==> config.mk <==
export PLATFORM = asap7
export DESIGN_NAME = im_loader
export DESIGN_NICKNAME = d
export VERILOG_FILES = /design/src/rtl/im_loader.sv
export SDC_FILE = /design/constraint.sdc
export NUM_CORES = 1
export LEC_CHECK = 0
export BUFFER_PORTS_ARGS = -buffer_cell BUFx2_ASAP7_75t_R
export CAP_MARGIN = 20
export CORE_MARGIN = 2.5
export CORE_UTILIZATION = 44
export CORNER = WC
export DETAILED_ROUTE_END_ITERATION = 7
export HOLD_SLACK_MARGIN = 5.0
export MAX_ROUTING_LAYER = M5
export PLACE_DENSITY_LB_ADDON = 0.15
export SLEW_MARGIN = 0
export SYNTH_ARGS = -nofsm -noshare
export SYNTH_HDL_FRONTEND = slang
export SYNTH_SLANG_ARGS = --single-unit
==> constraint.sdc <==
# times in ps, capacitances in fF
create_clock -name clk -period 880 [get_ports clk]
set_input_delay 0 -clock clk [delete_from_list [all_inputs] [get_ports clk]]
set_output_delay 0 -clock clk [all_outputs]
set_load 5 [all_outputs]
==> src/rtl/im_loader.sv <==
// Instruction-memory loader: unpacks a framed byte stream (sync, 16-bit count, words, checksum)
// into sequential 16-bit writes, holding the CPU until a load finishes cleanly.
module im_loader #(
  parameter int          ADDR_W    = 11,
  parameter int          DEPTH     = 2048,
  parameter logic [7:0]  SYNC_BYTE = 8'hA5,
  parameter int          TIMEOUT   = 1000000
) (
  input  logic              clk,
  input  logic              rst,
  input  logic              start,
  input  logic              rx_vld,
  input  logic [7:0]        rx_data,
  output logic              we,
  output logic [ADDR_W-1:0] waddr,
  output logic [15:0]       wdata,
  output logic              cpu_hold,
  output logic              busy,
  output logic              done,
  output logic              err
);

  localparam int                TW      = $clog2(TIMEOUT + 1);
  localparam logic [TW-1:0]     TO_LAST = TW'(TIMEOUT - 1);
  localparam logic [15:0]       DEPTH16 = 16'(DEPTH);

  typedef enum logic [3:0] {
    S_IDLE, S_SYNC, S_CNT_HI, S_CNT_LO, S_DAT_HI, S_DAT_LO, S_CHK, S_DONE, S_ERR
  } state_t;

  state_t        state, state_nxt;
  logic [15:0]   count;
  logic [15:0]   idx;
  logic [7:0]    hi_byte;
  logic [7:0]    sum;
  logic [TW-1:0] idle_cnt;
  logic          in_frame;
  logic          timeout_hit;
  logic          arm;
  logic [15:0]   rx_count;

  always_ff @(posedge clk) begin
    if (rst) state <= S_IDLE;
    else     state <= state_nxt;
  end

  always_comb begin
    state_nxt   = state;
    in_frame    = (state == S_CNT_HI) || (state == S_CNT_LO) || (state == S_DAT_HI) ||
                  (state == S_DAT_LO) || (state == S_CHK);
    arm         = start && ((state == S_IDLE) || (state == S_DONE) || (state == S_ERR));
    timeout_hit = in_frame && !rx_vld && (idle_cnt == TO_LAST);
    rx_count    = {hi_byte, rx_data};
    case (state)
      S_IDLE, S_DONE, S_ERR: if (start) state_nxt = S_SYNC;
      S_SYNC:   if (rx_vld && rx_data == SYNC_BYTE) state_nxt = S_CNT_HI;
      S_CNT_HI: if (rx_vld) state_nxt = S_CNT_LO;
      S_CNT_LO: if (rx_vld) state_nxt = (rx_count == 16'd0 || rx_count > DEPTH16) ? S_ERR : S_DAT_HI;
      S_DAT_HI: if (rx_vld) state_nxt = S_DAT_LO;
      S_DAT_LO: if (rx_vld) state_nxt = (idx + 16'd1 == count) ? S_CHK : S_DAT_HI;
      S_CHK:    if (rx_vld) state_nxt = (rx_data == sum) ? S_DONE : S_ERR;
      default:  state_nxt = S_IDLE;
    endcase
    if (timeout_hit) state_nxt = S_ERR;
  end

  // Status is a pure function of state; ERR keeps the CPU held until rst or a good load.
  assign busy     = in_frame || (state == S_SYNC);
  assign cpu_hold = (state != S_IDLE) && (state != S_DONE);
  assign done     = (state == S_DONE);
  assign err      = (state == S_ERR);

  always_ff @(posedge clk) begin
    if (rst) begin
      idx      <= '0;
      sum      <= '0;
      idle_cnt <= '0;
      we       <= 1'b0;
      waddr    <= '0;
      wdata    <= '0;
    end else begin
      we <= 1'b0;
      if (!in_frame || rx_vld) idle_cnt <= '0;
      else                     idle_cnt <= idle_cnt + TW'(1);
      if (arm) begin
        idx <= '0;
        sum <= '0;
      end
      if (rx_vld) begin
        case (state)
          S_CNT_HI, S_CNT_LO, S_DAT_HI: sum <= sum + rx_data;
          S_DAT_LO: begin
            sum   <= sum + rx_data;
            we    <= 1'b1;
            waddr <= idx[ADDR_W-1:0];
            wdata <= {hi_byte, rx_data};
            idx   <= idx + 16'd1;
          end
          default: ;
        endcase
      end
    end
  end

  // Byte staging registers carry data only and need no reset.
  always_ff @(posedge clk) begin
    if (rx_vld) begin
      if (state == S_CNT_HI || state == S_DAT_HI) hi_byte <= rx_data;
      if (state == S_CNT_LO)                      count   <= {hi_byte, rx_data};
    end
  end

endmodule

== Word-level counts from Yosys, hierarchy flattened ==
Index checks and enable logic that the tools add are counted.

* Register bits: 100
* Bits of input ports: 12
* Output and inout bits: 32
* Word-level logic and storage cells: 91

* Add/sub/neg operators: 3
* Magnitude comparators: 1
* Eq/ne operators: 27
* Mux-type cells: 19
* Bitwise gates (word level): 1
* Reductions and logical operators: 30

{| class="wikitable"
|+ Operators with widths
! kind !! number
|-
| $mux W16 || 3
|-
| $mux W4 || 10
|-
| $pmux W4 S7 || 1
|-
| $mux W8 || 3
|-
| $ne A3 B3 Y1 const B || 7
|-
| $add A20 B1 Y20 const B || 1
|-
| $eq A20 B20 Y1 const B || 1
|-
| $add A16 B1 Y16 const B || 1
|-
| $eq A16 B16 Y1 || 1
|-
| $eq A4 B3 Y1 const B || 4
|-
| $gt A16 B12 Y1 const B || 1
|-
| $logic_not A16 Y1 || 1
|-
| $ne A2 B2 Y1 const B || 7
|-
| $reduce_and A7 Y1 || 2
|-
| $logic_or A1 B1 Y1 || 10
|-
| $add A8 B8 Y8 || 1
|-
| $eq A4 B2 Y1 const B || 2
|-
| $eq A8 B8 Y1 || 1
|-
| $eq A8 B8 Y1 const B || 1
|-
| $reduce_and A2 Y1 || 3
|-
| $reduce_or A2 Y1 || 3
|-
| $logic_and A1 B1 Y1 || 5
|-
| $eq A4 B1 Y1 const B || 1
|-
| $eq A4 B4 Y1 const B || 1
|-
| 9 further kinds || 10
|}

== Logic depth before layout (Yosys ltp) ==
Gate-level depths: netlist of run 1.

* Depth in word-level cells: 9
* Mapped depth: 13
* Gate-level depth less buffers: 13

== Worst setup path before layout of run 1 ==
No wires, ideal clock.

* Kind: reg2reg
* From: register sum[0]
* To: register sum[7]
* Library setup time: 28.8 ps
* Arrival: 582.7 ps
* Data required time: 851.2 ps
* Path slack: 268.5 ps
* Stages on the path, launching flop included: 14
* Buffers on the path: 0
* Period minus slack after synthesis: 611.5 ps
* Cells stage by stage: DFFHQNx1 -> INVx1 -> AND2x2 -> FAx1 -> INVx1 -> FAx1 -> INVx1 -> FAx1 -> FAx1 -> MAJx2 -> MAJx2 -> XNOR2x2 -> AND3x1 -> OA31x2

* Word-level cells in the longest chain between the ends: 3

{| class="wikitable"
|+ Ends and longest elaborated chain
! what !! RTL line !! text
|-
| from (decl) || 35 || <nowiki>logic [7:0] sum;</nowiki>
|-
| from (signal assigned) || 91 || <nowiki>S_CNT_HI, S_CNT_LO, S_DAT_HI: sum <= sum + rx_data;</nowiki>
|-
| from (signal assigned) || 93 || <nowiki>sum <= sum + rx_data;</nowiki>
|-
| $add A8 B8 Y8 || 91, 93 ||
|-
| $mux W8 || -- ||
|-
| $mux W8 || 89 || <nowiki>if (rx_vld) begin</nowiki>
|}

No other way between the ends.
A chain may end at the register's enable or synchronous reset.

== Worst setup path after layout of run 1 ==
Same ends and word-level chain as after synthesis.

==> impl_summary.md, run 1 <==
STA
The transition at the pin with the smallest max-transition slack is ~250 ps. The total negative slack for setup checks is 0 ps. In the post-route analysis, the smallest setup slack over all paths is 242 ps. The number of pins exceeding their max-slew limit in the final report came to 0.

The final worst-path cycle share is 72.5%. Setup repair after global routing left no endpoint under its margin. The clock period minus final worst setup slack is about 640 ps.

The worst clock skew is roughly 8.7 ps. The final number of hold-violating endpoints is 0. The max-slew headroom at the worst pin is 21.0%.

Setup violations remaining at the end of the flow were counted as 0. Derived from the worst setup path, the maximum achievable clock frequency is approximately 1600 MHz.

Pwr
The largest voltage drop on the vdd net is 1170 uV. Summed over all cells, the static leakage comes to 1030 nW. The design draws 344 uW.

The power per cell area is around 4100 nW/um^2.

Placement
The half-perimeter wire length after placement is 1050 um. The pre-CTS setup slack is 242 ps. The post-place instance area is 79.3 sq um. The count of buffers added on input and output ports is 43. At the end of routability-driven placement, the weighted congestion stood at 0.566.

Die
Pin placement for this block handled 44 I/O pins. In this run the core area contains 48 standard-cell rows. The die is about 18 um wide. Once the floorplan was initialized, standard cells occupied 45.4% of the core. The core region is between 150 and 200 sq um. The vertical die dimension is around 18 um. The die covers ~340 sq um.

Worst setup path
Data on the critical path arrives at its endpoint at slightly above 700 ps. In this run the worst path has a maximum fanout of 3. The kind of critical path is reg -> reg. The worst setup path is captured at a flop.

STA puts the critical path data required time at 963 ps. The worst setup path is launched from a flop.

Cells and area
The finished cells cover around 83 sq um. The antenna cell count is 0. The share of post-route cells with drive strength above 1 is 36.4%. The number of nets at the end of the flow is approximately 650. The post-route core utilization is 48.6%. The area added between synthesis and finish is 7.02%.

Yosys
The sequential share of the synthesized area is 37.4%. After synthesis the cells add up to 77.9 sq um. The most common flop cell mapped by yosys is DFFHQNx1_ASAP7_75t_R.

The top cell type by area accounts for 37.4% of the synthesized area. In the synthesized netlist, the cells that appear most often are 100 x DFFHQNx1_ASAP7_75t_R, 68 x NAND2x1_ASAP7_75t_R, 66 x INVx1_ASAP7_75t_R, 64 x BUFx2_ASAP7_75t_R, 39 x AND3x1_ASAP7_75t_R. The cell accounting for the most synthesized area is DFFHQNx1_ASAP7_75t_R. The most common cell in the netlist is DFFHQNx1_ASAP7_75t_R. By area the synthesized netlist is led by DFFHQNx1_ASAP7_75t_R 37%, NAND2x1_ASAP7_75t_R 7.6%, BUFx2_ASAP7_75t_R 6.0%. After synthesis the netlist holds a flip-flop and latch count of 100. The share of async-settable or async-resettable flops after synthesis is 0%. The net count of the mapped netlist is 628. A synthesized cell averages between 0.1 and 0.15 sq um.

The number of distinct library cell variants in the gate-level netlist after synthesis is 34. For this run, the number of Yosys warnings is 1. The count of mapped cells out of synthesis is 612.

Clocking
The number of H-tree branching levels is 3. The clock tree from TritonCTS is done. Clock latency on the worst-skew pair, taken at its later pin, is roughly 99 ps.

The number of buffers created by CTS is 9. The total of cells resized after clock tree synthesis is 0. The clock slew at the register clock pins of the worst setup and hold paths is approximately 47 ps. CTS saw 100 sinks. Counting along the longest clock path gives a buffer depth of 2. The cell sitting at the root of the clock tree is a BUFx4_ASAP7_75t_R.

Global route
Global routing consumed, over all layers together, 6.95% of the routing resources. Entering global routing, the biggest net connects 53 pins. The total congestion overflow is 0. The number of global-route vias before repair is 4827. The first global-routing pass estimated approximately 2400 um of wire.

Routing
The number of detailed-routing iterations run before antenna repair is 4. The total wire length is between 1000 and 1500 um. The average vias per placed instance is 7.02.

The average routed wire per standard cell is approximately 2.0 um. The DRC marker count from the first detailed-route iteration is 125. The detail route stage leaves a number of antenna-violating nets equal to 0.

The number of vias in the routed layout is 5142. The final routed DRC violation total is 0.

Hold path
The path category of the worst min-delay check is in -> reg.

Run status
The flow ran to the end, and the final reports show no timing, DRC or antenna violations.

Flow run
Across the run, the number of max-cap violations was 0.
critical path, cell delays in order (launching register included):
cell	delay (ps)
DFFHQNx1_ASAP7_75t_R	98
INVx1_ASAP7_75t_R	24
AND2x2_ASAP7_75t_R	36
FAx1_ASAP7_75t_R	30
INVx1_ASAP7_75t_R	26
FAx1_ASAP7_75t_R	33
INVx1_ASAP7_75t_R	27
FAx1_ASAP7_75t_R	59
FAx1_ASAP7_75t_R	62
MAJx2_ASAP7_75t_R	56
MAJx2_ASAP7_75t_R	43
XNOR2x2_ASAP7_75t_R	46
AND3x1_ASAP7_75t_R	39
OA31x2_ASAP7_75t_R	42
path summary, 6_finish.rpt:
path	start	slack, ps	end	cells past startpoint
max	sum[0]	242	sum[7]	13
max reg2reg	sum[0]	242	sum[7]	13
min reg2reg	count[13]	82	count[13]	1
min	rst	5	state[1]	5
logic make-up after synthesis:
kind of cell,after synthesis,synth area share (%)
and+or+nand+nor,216,25.3
buffers and inverters,130,9.70
AOI/OAI and AO/OA,120,17.9
DFF,100,37.4
xor gates and xnor gates,39,8.03
adders and majority gates,7,1.55
metal layers:
metal | global-route usage, % | part of all wire, % | vias to the layer above | wire [um]
M1 | - | - | 2067 | -
M7 | - | 0 | - | 0
M3 | 10.9 | 50 | 190 | 736
M4 | 1.37 | 5.6 | 47 | 82
M6 | - | 0 | 0 | 0
M2 | 12.0 | 42 | 2838 | 621
M5 | 1.45 | 2.3 | 0 | 34
registers in the layout, indices dropped and copies added, names as in the netlist:
register and flops:
idle_cnt 20, waddr 11, count 16, idx 16, we 1, state 4
wdata 16, hi_byte 8, sum 8
what timing repair did:
item / 4_1_cts / 5_1_grt
endpoints found under the hold margin: 41 / 3
setup buffers: 0 / 0
hold buffers: 27 / 2
stage by stage:
| step | hold slack, ps | std cells |
|---|---|---|
| final | 4.87 | 733 |
| after global routing | 5.12 | 733 |
| after CTS | 5.01 | 731 |
| after detailed placement | 58.3 | 689 |
| after global placement | 57.6 | 689 |
| after floorplan | 17.1 | 612 |
area by class of cell:
class / count / area (sq um)
Clock buffer: 11 / 1.56
Clock inverter: 4 / 0.350
Fill cell: 905 / 88.1
Inverter: 66 / 2.90
Multi-Input combinational cell: 382 / 41.2
Sequential cell: 100 / 29.2
Tap cell: 96 / 2.80
Timing Repair Buffer: 74 / 5.41
power by group:
group / internal, mW / total, mW / switching (mW)
combinational: 0.0644 / 0.119 / 0.0544
clock: 0.0291 / 0.0657 / 0.0366
sequential: 0.137 / 0.159 / 0.0212
layout by cell type (no fill, tap or decap), drive strengths merged, types with 4 or more instances in the layout:
master  instances
XOR2           15
NOR2           11
OR2            19
OR3            23
AOI21          16
OAI21          10
AND3           40
BUF            85
AND2           20
OA21           25
NAND2          68
OR5             6
OAI22           7
AO32            6
OA211          31
XNOR2          24
AND4           12
DFFHQN        100
INV            70
OR4            11
AO21           16
FA              4
(Power assumes the default switching activity.)
==> run 2: changes to the inputs <==
clock period = 594 ps   (was 880 ps; I/O delays follow)
==> impl_summary.md, run 2 (synthesis results as in run 1) <==
Run status
The run finished, with violations left. The final reports fail on setup timing.

Clocking
The clock latency reported for the late side of the worst-skew pair is 98 ps (about the same). The clock tree from TritonCTS is done. The clock slew at the register clock pins of the worst setup and hold paths is 47 ps (about the same). The number of H-tree branching levels is 3 (unchanged). The number of clock sinks seen by CTS is 100 (unchanged). The maximum buffer depth of the clock tree is 2 (unchanged). The tree is rooted in a BUFx4_ASAP7_75t_R. The number of buffers created by CTS is 9 (unchanged). The total of cells resized after clock tree synthesis is 0 (unchanged).

Worst setup path
The worst setup path is launched from a flop. The critical path endpoint category is a flop. The maximum cell stage delay along the critical path was 87 ps (-11 ps).

The critical path is of the reg -> reg type. The slowest cell on the critical path is DFFHQNx1_ASAP7_75t_R. The maximum fanout along the worst path is 2 (-1). The arrival time at the worst endpoint is 687 ps (-33 ps).

The critical path goes through INVx1, AND2x2, FAx1, INVx1, FAx1, INVx1, FAx1, FAx1, MAJx2, MAJx2, XNOR2x2, AND3x1, OA31x2. The data required time of the worst path is 675 ps (-288 ps). The depth of the worst register-to-register path is 13 (unchanged).

The critical path's top delay family is adder cells. The count of buffering cells on the critical path with inverters included is 3 (unchanged). The depth of the critical timing path with buffers and inverters included was 13 (unchanged). The cell repeated most along the worst path is FAx1_ASAP7_75t_R.

Die
The horizontal die dimension was 18.3 um (unchanged). The I/O pin total was 44 (unchanged). The area of the core is 171 sq um (unchanged).

The vertical die dimension is 18.3 um (unchanged). The total number of placement rows came to 48 (unchanged). The initial cell density of the core is 45.4% (unchanged). The die outline area came to 335 sq um (unchanged).

Placement
The pre-CTS setup slack is -24.3 ps (-266 ps). The half-perimeter wire length after placement was 1090 um (+3.7%). The quantity of I/O buffers inserted on ports is 43 (unchanged). The weighted congestion reported at the end of routability-driven placement is 0.588 (+4.0%).

STA
The max-slew headroom at the worst pin is 23.7% (+2.7 points). Setup repair after global routing could not meet its margin everywhere. The final worst slack is -11.8 ps (-254 ps).

The number of pins exceeding their max-slew limit in the final report is 0 (unchanged). The transition at the pin with the smallest max-transition slack came to 244 ps (-8.70 ps). The total negative slack for setup checks came to -20.2 ps (-20.2 ps). The clock period minus final worst setup slack is 606 ps (-31.9 ps).

The count of endpoints failing setup in the final report came to 2 (+2). The worst hold slack after final layout is 9.33 ps (+4.47 ps). The maximum clock frequency is 1650 MHz (+5.3%). The worst clock skew is 8.68 ps (-0.0357 ps). The final number of hold-violating endpoints is 0 (unchanged). The final worst-path cycle share is 102% (+30 points).

Routing
The final routed DRC violation total is 0 (unchanged). The average vias per placed instance is 6.90 (-1.6%). The number of detailed-routing iterations run before antenna repair is 2 (-2).

The DRC marker count from the first detailed-route iteration was 91 (-27%). The total wire length is 1510 um (+2.2%). The number of nets with antenna violations after routing is 0 (unchanged). The number of vias in the routed layout was 5216 (+1.4%). The average routed wire per standard cell is 2.00 um (-0.87%).

Flow run
The max-cap violation count is 0 (unchanged).

Global route
The combined global-route utilization of all metal layers was 7.12% (+0.17 points). The global-route wire length before repair is 2430 um (+2.2%). The pin count of the biggest net entering global routing came to 30 (-43%).

The total congestion overflow was 0 (unchanged). The number of global-route vias before repair came to 4909 (+1.7%).

Cells and area
In the layout the commonest cells are 100 x DFFHQNx1_ASAP7_75t_R, 98 x BUFx2_ASAP7_75t_R, 68 x NAND2x1_ASAP7_75t_R. The number of nets at the end of the flow is 671 (+3.4%). The register with the most flip-flops in the final layout is idle_cnt. The library cell used most frequently in the layout, excluding fill and tap cells, is DFFHQNx1_ASAP7_75t_R. The antenna cell count is 0 (unchanged).

The share of post-route cells with drive strength above 1 was 38.6% (+2.2 points). The count of filler cells inserted in the layout is 937 (+3.5%). The number of flip-flops under the largest register name was 20 (unchanged). The area added between synthesis and finish is 8.93%.

Hold path
The path category of the worst min-delay check is in -> reg. The number of cells on the worst hold path is 5 (unchanged).

Pwr
The largest voltage drop on the vdd net is 1660 uV (+41%). The power per cell area is 5990 nW/um^2 (+45%). The reported leakage power is 1060 nW (+2.7%).
## run 2: cell types whose count changed in the layout (fill, tap and decap cells not counted)
cell,previous run,this run
BUFx10_ASAP7_75t_R,1,0
BUFx2_ASAP7_75t_R,73,98
INVx3_ASAP7_75t_R,2,3
INVx5_ASAP7_75t_R,2,0
## run 2: per-stage QoR
step                      power (mW)  std cells  utilization [%]  cell area, sq um
final                          0.508        756             49.5              84.8
after global routing           0.525        756             49.5              84.8
after CTS                      0.509        755             49.4              84.8
after detailed placement       0.415        707             47.0              80.6
after global placement         0.414        707             47.0              80.6
after floorplan                0.395        612                -              77.9
## run 2: worst min-delay path, delay by kind of cell
family | cells | cell delay (ps)
buf+inv | 2 | 57
simple gates | 1 | 24
compound gates | 1 | 13
xor+xnor | 1 | 39
## run 2: power breakdown
part           internal [mW]  total (mW)  leakage (nW)  switching, mW
clock network         0.0401      0.0922          30.8         0.0520
registers              0.203       0.233           271         0.0298
logic                 0.0981       0.182           754         0.0832
total                  0.342       0.508          1060          0.165
## run 2: routing by layer
metal | routed length, um | GRT usage [%] | vias to the layer above
M4 | 87 | 1.44 | 37
M2 | 631 | 12.1 | 2881
M6 | 0 | - | 0
M5 | 31 | 1.38 | 0
M1 | - | - | 2112
M7 | 0 | - | -
M3 | 758 | 11.4 | 186
## run 2: what timing repair did
item	in CTS	in global routing
setup buffers	1	0
hold buffers	31	1
pin swaps	2	2
setup endpoints to repair	1	2
hold endpoints to repair	41	1
## run 2: layout make-up
type,instances,area (sq um),share of cell area (%)
Clock buffer,13,1.57,1.86
Clock inverter,3,0.219,0.258
Inverter,66,2.90,3.42
Multi-Input combinational cell,382,41.2,48.5
Sequential cell,100,29.2,34.4
Tap cell,96,2.80,3.30
Timing Repair Buffer,96,7.01,8.27
## run 2: final timing paths
kind,end,slack (ps),from
worst max-delay path,sum[7],-12,sum[0]
worst min-delay path,sum[5],9,rx_data[5]
worst max register to register,sum[7],-12,sum[0]
worst min register to register,count[15],81,count[15]
